### src/rtl/hazard_pkg.sv
// Shared types and defaults for the pipeline hazard control unit.
package hazard_pkg;

  typedef enum logic {
    RUN   = 1'b0,
    VWAIT = 1'b1
  } vmem_state_t;

  localparam int DEF_REG_ADDR_W = 4;
  localparam int DEF_VMEM_LAT   = 4;
  localparam int DEF_CNT_W      = 16;

endpackage

### src/rtl/hazard_control_unit_vmem_stall_fsm.sv
// Holds the M stage for VMEM_LAT cycles while a vector memory op is in flight.
module vmem_stall_fsm
  import hazard_pkg::*;
#(
  parameter int VMEM_LAT = DEF_VMEM_LAT
) (
  input  logic clk,
  input  logic rst,
  input  logic VecMemM,
  output logic vstall,
  output logic BusyVM
);

  localparam int CW = (VMEM_LAT > 2) ? $clog2(VMEM_LAT) : 1;

  if (VMEM_LAT < 2) begin : g_bad_lat
    $fatal(1, "vmem_stall_fsm: VMEM_LAT must be >= 2");
  end

  vmem_state_t   state;
  logic [CW-1:0] cnt;

  // State and remaining-wait counter; VecMemM is only looked at in RUN
  always_ff @(posedge clk) begin
    if (rst) begin
      state <= RUN;
      cnt   <= '0;
    end else begin
      case (state)
        RUN: begin
          if (VecMemM) begin
            state <= VWAIT;
            cnt   <= CW'(VMEM_LAT - 2);
          end else begin
            state <= RUN;
            cnt   <= cnt;
          end
        end
        VWAIT: begin
          if (cnt != '0) begin
            state <= VWAIT;
            cnt   <= cnt - CW'(1);
          end else begin
            state <= RUN;
            cnt   <= cnt;
          end
        end
        default: begin
          state <= RUN;
          cnt   <= '0;
        end
      endcase
    end
  end

  // Stall/busy decode, forced low while the pipeline is being purged
  always_comb begin
    vstall = 1'b0;
    BusyVM = 1'b0;
    if (rst) begin
      vstall = 1'b0;
      BusyVM = 1'b0;
    end else begin
      case (state)
        RUN: begin
          vstall = VecMemM;
          BusyVM = VecMemM;
        end
        VWAIT: begin
          vstall = (cnt != '0);
          BusyVM = 1'b1;
        end
        default: begin
          vstall = 1'b0;
          BusyVM = 1'b0;
        end
      endcase
    end
  end

endmodule

### src/rtl/hazard_control_unit.sv
// Pipeline stall/flush sequencer: branch flushes, load-use bubbles,
// vector-memory freezes and a saturating stall-cycle counter.
module hazard_control_unit
  import hazard_pkg::*;
#(
  parameter int REG_ADDR_W = DEF_REG_ADDR_W,
  parameter int VMEM_LAT   = DEF_VMEM_LAT,
  parameter int CNT_W      = DEF_CNT_W
) (
  input  logic                  clk,
  input  logic                  rst,
  input  logic                  BranchTakenE,
  input  logic                  MemtoRegE,
  input  logic                  RegWriteE,
  input  logic [REG_ADDR_W-1:0] WA3E,
  input  logic [REG_ADDR_W-1:0] RA1D,
  input  logic [REG_ADDR_W-1:0] RA2D,
  input  logic                  VecMemM,
  output logic                  StallF,
  output logic                  StallD,
  output logic                  StallE,
  output logic                  StallM,
  output logic                  FlushD,
  output logic                  FlushE,
  output logic                  BusyVM,
  output logic [CNT_W-1:0]      StallCycles
);

  logic vstall;
  logic ld_stall;

  vmem_stall_fsm #(
    .VMEM_LAT (VMEM_LAT)
  ) u_vmem_stall_fsm (
    .clk     (clk),
    .rst     (rst),
    .VecMemM (VecMemM),
    .vstall  (vstall),
    .BusyVM  (BusyVM)
  );

  assign ld_stall = MemtoRegE & RegWriteE & ((WA3E == RA1D) | (WA3E == RA2D));

  // Output priority: reset purge, then vector freeze, then branch over load-use
  always_comb begin
    StallF = 1'b0;
    StallD = 1'b0;
    StallE = 1'b0;
    StallM = 1'b0;
    FlushD = 1'b0;
    FlushE = 1'b0;
    if (rst) begin
      FlushD = 1'b1;
      FlushE = 1'b1;
    end else if (vstall) begin
      // E is frozen, so any pending branch or load-use is re-evaluated later
      StallF = 1'b1;
      StallD = 1'b1;
      StallE = 1'b1;
      StallM = 1'b1;
    end else begin
      StallF = ld_stall & ~BranchTakenE;
      StallD = ld_stall & ~BranchTakenE;
      FlushD = BranchTakenE;
      FlushE = BranchTakenE | ld_stall;
    end
  end

  // Saturating count of decode-stall cycles
  always_ff @(posedge clk) begin
    if (rst) begin
      StallCycles <= '0;
    end else if (StallD && (StallCycles != {CNT_W{1'b1}})) begin
      StallCycles <= StallCycles + CNT_W'(1);
    end else begin
      StallCycles <= StallCycles;
    end
  end

endmodule
### config.mk
export PLATFORM = asap7
export DESIGN_NAME = hazard_control_unit
export DESIGN_NICKNAME = d
export VERILOG_FILES = /design/src/rtl/hazard_pkg.sv /design/src/rtl/hazard_control_unit_vmem_stall_fsm.sv /design/src/rtl/hazard_control_unit.sv
export SDC_FILE = /design/constraint.sdc
export NUM_CORES = 1
export LEC_CHECK = 0
export ABC_AREA = 1
export BUFFER_PORTS_ARGS = -buffer_cell BUFx4_ASAP7_75t_R
export CAP_MARGIN = 20
export CORE_MARGIN = 1
export CORE_UTILIZATION = 55
export CORNER = BC
export CTS_BUF_LIST = BUFx2_ASAP7_75t_R BUFx4_ASAP7_75t_R BUFx8_ASAP7_75t_R
export DETAILED_ROUTE_END_ITERATION = 10
export GPL_TIMING_DRIVEN = 1
export PLACE_DENSITY = 0.79
export SKIP_LAST_GASP = 1
export SYNTH_ARGS = -nofsm -noshare
export SYNTH_HDL_FRONTEND = slang
export SYNTH_SLANG_ARGS = --single-unit
### constraint.sdc
# times in ps, capacitances in fF
create_clock -name clk -period 252 [get_ports clk]
set_input_delay 37.8 -clock clk [delete_from_list [all_inputs] [get_ports clk]]
set_output_delay 37.8 -clock clk [all_outputs]
set_load 0.5 [all_outputs]
### asap7_excerpts/config.mk
# From asap7/config.mk (excerpt)
# The design's config.mk overrides what is set with ?=.
export DONT_USE_CELLS          = *x1p*_ASAP7* *xp*_ASAP7*
export DONT_USE_CELLS          += SDF* ICG*
export IO_PLACER_H             ?= M4
export IO_PLACER_V             ?= M5
export PLACE_DENSITY ?= 0.60
export MIN_ROUTING_LAYER       ?= M2
export MIN_CLK_ROUTING_LAYER   ?= M4
export MAX_ROUTING_LAYER       ?= M7
### asap7_excerpts/tech.lef
# From asap7/lef/asap7_tech_1x_201209.lef (excerpt)
LAYER M2
  TYPE ROUTING ;
  DIRECTION HORIZONTAL ;
  WIDTH 0.018 ;
  PITCH 0.045 0.036 ;
END M2
LAYER M3
  TYPE ROUTING ;
  DIRECTION VERTICAL ;
  PITCH 0.036 ;
  WIDTH 0.018 ;
END M3
LAYER M4
  TYPE ROUTING ;
  DIRECTION HORIZONTAL ;
  PITCH 0.048 ;
  WIDTH 0.024 ;
END M4
LAYER M5
  TYPE ROUTING ;
  DIRECTION VERTICAL ;
  PITCH 0.048 ;
  WIDTH 0.024 ;
END M5
LAYER M6
  TYPE ROUTING ;
  DIRECTION HORIZONTAL ;
  PITCH 0.064 ;
  WIDTH 0.032 ;
END M6
LAYER M7
  TYPE ROUTING ;
  DIRECTION VERTICAL ;
  PITCH 0.064 ;
  WIDTH 0.032 ;
  TYPE ROUTING ;
  DIRECTION VERTICAL ;
END M7
# From asap7/lef/asap7sc7p5t_28_R_1x_220121a.lef (excerpt)
SITE asap7sc7p5t
  CLASS CORE ;
  SIZE 0.054 BY 0.270 ;
END asap7sc7p5t
### asap7_excerpts/setRC.tcl
# From asap7/setRC.tcl (excerpt)
# Resistance in kohm and capacitance in fF, per um of wire. Final timing uses extracted values instead.
set_layer_rc -layer M2 -resistance 4.62311E-02 -capacitance 1.84542E-01
set_layer_rc -layer M3 -resistance 3.63251E-02 -capacitance 1.53955E-01
set_layer_rc -layer M4 -resistance 2.03083E-02 -capacitance 1.89434E-01
set_layer_rc -layer M5 -resistance 1.93005E-02 -capacitance 1.71593E-01
set_layer_rc -layer M6 -resistance 1.18619E-02 -capacitance 1.76146E-01
set_layer_rc -layer M7 -resistance 1.25311E-02 -capacitance 1.47030E-01
set_wire_rc -signal -resistance 3.23151E-02 -capacitance 1.73323E-01
set_wire_rc -clock -resistance 5.13971E-02 -capacitance 1.44549E-01
### asap7_excerpts/cells.lib
/* Parts of the Liberty data used for synthesis and timing (excerpt, values as in the source). It
   holds, for a selection of cell families, the type with the most instances after synthesis. Some
   cells of the worst setup path after layout are included. Some of that path's arcs have their
   delay table, with only the index points near the path's slews and loads. Of an arc's conditions,
   only those that set its delay on the path are kept. Units and nominal conditions, the same in
   each file, are given once. Everything else is left out. */
/* asap7/lib/NLDM/asap7sc7p5t_INVBUF_RVT_FF_nldm_220122.lib.gz */
library (asap7sc7p5t_INVBUF_RVT_FF_nldm_211120) {
  delay_model : table_lookup;
  capacitive_load_unit (1,ff);
  leakage_power_unit : "1pW";
  time_unit : "1ps";
  voltage_unit : "1V";
  nom_temperature : 0;
  nom_voltage : 0.77;
  operating_conditions (PVT_0P77V_0C) {
    process : 1;
    temperature : 0;
    voltage : 0.77;
  }
  lu_table_template (delay_template_7x7_x1) {
    variable_1 : input_net_transition;
    variable_2 : total_output_net_capacitance;
  }
  cell (INVx1_ASAP7_75t_R) {
    area : 0.04374;
    leakage_power () {
      value : 32.6162;
    }
    pin (Y) {
      direction : output;
      function : "!A";
      max_capacitance : 46.08;
    }
    pin (A) {
      direction : input;
      capacitance : 0.683716;
    }
  }
  cell (INVx2_ASAP7_75t_R) {
    area : 0.05832;
    pin (Y) {
      direction : output;
      function : "!A";
      max_capacitance : 92.16;
      timing () {
        related_pin : "A";
        timing_sense : negative_unate;
        timing_type : combinational;
        cell_fall (delay_template_7x7_x1) {
          index_1 ("20, 40, 80");
          index_2 ("1.44, 2.88");
          values ( \
            "7.02784, 9.84565", \
            "8.81972, 12.6278", \
            "10.8972, 15.9492" \
          );
        }
      }
    }
    pin (A) {
      direction : input;
      capacitance : 1.32045;
    }
  }
}
/* asap7/lib/NLDM/asap7sc7p5t_OA_RVT_FF_nldm_211120.lib.gz */
library (asap7sc7p5t_OA_RVT_FF_nldm_211120) {
  lu_table_template (delay_template_7x7_x1) {
    variable_1 : input_net_transition;
    variable_2 : total_output_net_capacitance;
  }
  cell (OAI21x1_ASAP7_75t_R) {
    area : 0.11664;
    pin (Y) {
      direction : output;
      function : "(!A1 * !A2) + (!B)";
      max_capacitance : 46.08;
      timing () {
        related_pin : "B";
        timing_sense : negative_unate;
        timing_type : combinational;
        when : "(!A1 * A2)";
        cell_fall (delay_template_7x7_x1) {
          index_1 ("5, 10, 20");
          index_2 ("2.88, 5.76");
          values ( \
            "10.8912, 16.7177", \
            "12.2977, 18.1639", \
            "15.2334, 21.1872" \
          );
        }
      }
    }
    pin (A1) {
      direction : input;
      capacitance : 1.23921;
    }
    pin (A2) {
      direction : input;
      capacitance : 1.07892;
    }
    pin (B) {
      direction : input;
      capacitance : 1.37889;
    }
  }
}
/* asap7/lib/NLDM/asap7sc7p5t_SIMPLE_RVT_FF_nldm_211120.lib.gz */
library (asap7sc7p5t_SIMPLE_RVT_FF_nldm_250407) {
  lu_table_template (delay_template_7x7) {
    variable_1 : input_net_transition;
    variable_2 : total_output_net_capacitance;
  }
  cell (NAND2x1_ASAP7_75t_R) {
    area : 0.08748;
    cell_leakage_power : 73.0228;
    leakage_power () {
      value : 73.0228;
    }
    pin (Y) {
      direction : output;
      function : "(!A) + (!B)";
      max_capacitance : 46.08;
    }
    pin (A) {
      direction : input;
      capacitance : 1.07898;
    }
    pin (B) {
      direction : input;
      capacitance : 1.08055;
    }
  }
  cell (NAND2x2_ASAP7_75t_R) {
    area : 0.1458;
    pin (Y) {
      direction : output;
      function : "(!A) + (!B)";
      max_capacitance : 92.16;
      timing () {
        related_pin : "B";
        timing_sense : negative_unate;
        timing_type : combinational;
        cell_rise (delay_template_7x7) {
          index_1 ("10, 20");
          index_2 ("1.44, 2.88");
          values ( \
            "7.92297, 10.0419", \
            "10.1703, 12.9648" \
          );
        }
      }
    }
    pin (A) {
      direction : input;
      capacitance : 2.09909;
    }
    pin (B) {
      direction : input;
      capacitance : 2.22176;
    }
  }
}
/* asap7/lib/NLDM/asap7sc7p5t_SEQ_RVT_FF_nldm_220123.lib */
library (asap7sc7p5t_SEQ_RVT_FF_nldm_220123) {
  lu_table_template (delay_template_7x7) {
    variable_1 : input_net_transition;
    variable_2 : total_output_net_capacitance;
  }
  cell (DFFHQNx1_ASAP7_75t_R) {
    area : 0.2916;
    leakage_power () {
      value : 150.698;
    }
    pin (QN) {
      direction : output;
      function : "IQN";
      max_capacitance : 46.08;
      timing () {
        related_pin : "CLK";
        timing_sense : non_unate;
        timing_type : rising_edge;
        cell_rise (delay_template_7x7) {
          index_1 ("10, 20, 40");
          index_2 ("2.88, 5.76");
          values ( \
            "44.0722, 53.2093", \
            "46.6707, 55.7888", \
            "50.3807, 59.4977" \
          );
        }
      }
    }
    pin (CLK) {
      direction : input;
      capacitance : 0.52201;
    }
    pin (D) {
      direction : input;
      capacitance : 0.62135;
    }
    ff (IQN,IQNN) {
      clocked_on : "CLK";
      next_state : "!D";
    }
  }
}
* Cells and area after synthesis, for the excerpt's cell types
Instances and area:
- NAND2x1 | number 24, area of all instances 2.100 µm²
- INVx1 | number 22, area of all instances 0.962 µm²
- DFFHQNx1 | number 19, area of all instances 5.540 µm²
- OAI21x1 | number 17, area of all instances 1.983 µm²
- INVx2 | number 4, area of all instances 0.233 µm²
- NAND2x2 | number 2, area of all instances 0.292 µm²
- other types (14) | number 79, area of all instances 9.083 µm²
- total | number 167, area of all instances 20.193 µm²

* Worst setup path after layout, arc by arc
Loads are pin plus wire capacitance. Wire resistance can move a delay away from a plain table lookup.
Start of the path: kind register to output, clock arrival at the launching flip-flop 32.9 ps
Arc by arc:
- DFFHQNx1 | timing arc CLK->QN, edge in and out rise->rise, input wire delay 0.0 ps, input slew 22.6 ps, output load 3.47 fF, cell delay 48.8 ps
- INVx2 | timing arc A->Y, edge in and out rise->fall, input wire delay 0.3 ps, input slew 29.8 ps, output load 2.31 fF, cell delay 9.8 ps
- NAND2x2 | timing arc B->Y, edge in and out fall->rise, input wire delay 0.2 ps, input slew 12.6 ps, output load 2.76 fF, cell delay 10.5 ps
- OA21x2 | timing arc A1->Y, edge in and out rise->rise, input wire delay 0.3 ps, input slew 18.0 ps, output load 3.93 fF, cell delay 23.5 ps
- OA21x2 | timing arc A1->Y, edge in and out rise->rise, input wire delay 0.4 ps, input slew 16.5 ps, output load 2.18 fF, cell delay 20.3 ps
- OAI21x1 | timing arc B->Y, edge in and out rise->fall, input wire delay 0.2 ps, input slew 11.4 ps, output load 3.81 fF, cell delay 14.5 ps
- INVx1 | timing arc A->Y, edge in and out fall->rise, input wire delay 0.2 ps, input slew 22.2 ps, output load 2.60 fF, cell delay 15.7 ps
- BUFx4 | timing arc A->Y, edge in and out rise->rise, input wire delay 0.2 ps, input slew 20.7 ps, output load 0.69 fF, cell delay 20.8 ps
At the end point: arrival time 198.5 ps, required time 214.2 ps, path slack 15.7 ps

==> impl_metrics.csv <==
group,metric,value,unit
cells_and_area,synthToLayoutAreaGrowth,25.4,%
cts,cts_setup_buffers,0,
place,post_dp_cell_area,25.0,µm²
drt,dr_wl_m3,146,µm
logic_synthesis,yosysTopAreaCell,"DFFHQNx1",
grt,globalRouteTotalUtil,0.0649,
logic_synthesis,dominantRegCellSynth,"DFFHQNx1",
setup_path,start_kind,"register",
timing,max_freq,4230,MHz
setup_path,path_class,"register to output port",
place,place_ws,40.3,ps
die,io_pins,41,
drt,dr.pass1.iters,2,
cts,ctsHoldBuffers,0,
cts,root_buffer,"BUFx2",
timing,post-route-period-util,0.938,
place,place_congestion,0.490,
setup_path,cp_data_required_time,214,ps
drt,dr_wl_m4,29,µm
cells_and_area,num-fill-cells,199,
drt,drt_iter0_drc,15,
logic_synthesis,ys_top_cells_by_count,"NAND2x1, INVx1, DFFHQNx1, XOR2x2, AOI21x1",
power,vdd_ir_drop_max,3120,µV
outcome,outcome,"finished clean",
cells_and_area,fin_area,25.3,µm²
cells_and_area,utilization,0.711,
place,dpl.hpwl,271,µm
die,die_h,8.06,µm
drt,drt_wl_total,322,µm
cells_and_area,fin_nets,224,
cells_and_area,drive_gt1_frac,0.410,
power,power,235,µW
place,portBuffers,40,
cts,clkLatencyLatePin,35,ps
logic_synthesis,synth_top_cell_area_share,0.274,
die,core_area,35.6,µm²
timing,clock_skew,3.70,ps
timing,hold_violations,0,
logic_synthesis,ys_ff_latch,19,
timing,setup_tns,0,ps
logic_synthesis,ys_warn_count,1,
die,die_area,64.9,µm²
drt,via_count,1393,
cells_and_area,seq_area,5.54,µm²
timing,worstMarginPinSlew,58.9,ps
flow_run,drv_cap,0,
logic_synthesis,syn_area_per_cell,0.121,µm²
cts,cts_resized,0,
logic_synthesis,ys_seq_area_frac,0.274,
cts,clk_pin_slew_worst_paths,26,ps
timing,slew_viol_final,0,
cts,clk_path_buf_depth,2,
logic_synthesis,yosysUniqueCellTypes,20,
timing,max-slew-margin-rel,0.816,
grt,grt_max_degree,18,
setup_path,cp_data_arrival_time,199,ps
drt,ant_nets,0,
die,num_rows,22,
grt,grt_pass1_wl,550,µm
die,initial_core_util,0.567,
drt,drc,0,
setup_path,critPathCaptureType,"output port",
hold_path,hold_class,"input pin to register",
setup_path,crit_fanout,5,
die,die_width,8.06,µm
logic_synthesis,synth.area.top_cells,"DFFHQNx1, XOR2x2, AOI21x1",
power,p_per_area,9270,mW/mm²
cts,htree_levels,1,
timing,fin_ws,15.7,ps
grt,grt_pass1_vias,1333,
logic_synthesis,synth_nets,185,
cells_and_area,diodes,0,
timing,rsz0062_at_grt,"no",
power,leakage,0.0166,µW
cts,cts.sinks,19,
logic_synthesis,yosysMostFrequentCell,"NAND2x1",
timing,period_needed,236,ps
cts,cts_buffers,3,
cells_and_area,multi_input_area,12.8,µm²
cts,cts_tree,"done",
drt,wl_per_cell,1.29,µm
drt,wl_m2,122,µm
drt,via_per_inst,5.59,
timing,setup_viol,0,
grt,globalRouteOverflowTotal,0,
logic_synthesis,syn_inst,167,
logic_synthesis,synthArstFlopShare,0,
logic_synthesis,synth_area,20.2,µm²
[worst paths after layout]
path                                             start              end  slack (ps)  depth (start not counted)
worst min-delay path                               rst  StallCycles[15]          23                          2
worst max register to register          StallCycles[0]  StallCycles[10]          44                          7
worst max-delay path            u_vmem_stall_fsm.state           StallD          16                          7
worst min register to register         StallCycles[15]  StallCycles[15]          37                          1
[placed cells by master, fill, tap and decap left out, drive strengths merged, types with 4 or more instances in the layout]
master and count:
DFFHQN 19, BUF 46, AND2 6, OA21 4, INV 26, NAND2 26, XOR2 19, OAI21 17
NOR2 16, AOI21 18
[metal layers]
| layer | part of all wire | global-route usage |
|---|---|---|
| M7 | 0 | 0 |
| M6 | 0 | 0 |
| M5 | 0.071 | 0.0357 |
| M4 | 0.090 | 0.0315 |
| M3 | 0.45 | 0.119 |
| M2 | 0.38 | 0.135 |
[cells by family (layout without fill, tap and decap cells)]
kind of cell | Yosys count | in the layout | share of synthesized area
compound gates | 42 | 42 | 0.235
xor+xnor | 19 | 19 | 0.151
buf+inv | 34 | 72 | 0.0939
flops | 19 | 19 | 0.274
simple gates | 53 | 53 | 0.245
[report_power, final]
group | total [µW] | internal (µW) | switching (µW)
Sequential | 119 | 116 | 2.76
Combinational | 59.3 | 32.0 | 27.3
Clock | 56.9 | 21.3 | 35.6
[per-stage QoR]
step	std cells	hold slack [ps]
detailed placement	245	36.8
CTS	249	24.5
global route	249	24.8
finish	249	22.8
floorplan	167	35.3
global placement	245	36.3
[worst max-delay path, cell delays in order, from the launching register on]
cell	delay (ps)
DFFHQNx1	49
INVx2	10
NAND2x2	11
OA21x2	23
OA21x2	20
OAI21x1	14
INVx1	16
BUFx4	21
[layout make-up]
| cell class | instances | share of cell area |
|---|---|---|
| Clock buffer | 4 | 0.0115 |
| Inverter | 26 | 0.0472 |
| Multi-Input combinational cell | 114 | 0.504 |
| Sequential cell | 19 | 0.219 |
| Tap cell | 44 | 0.0507 |
| Timing Repair Buffer | 42 | 0.168 |
[sequential cells by signal, indices dropped and copies added (netlist names)]
register,flops
StallCycles,16
u_vmem_stall_fsm.cnt,2
u_vmem_stall_fsm.state,1
Note: power is estimated with default switching activity, not from simulation.
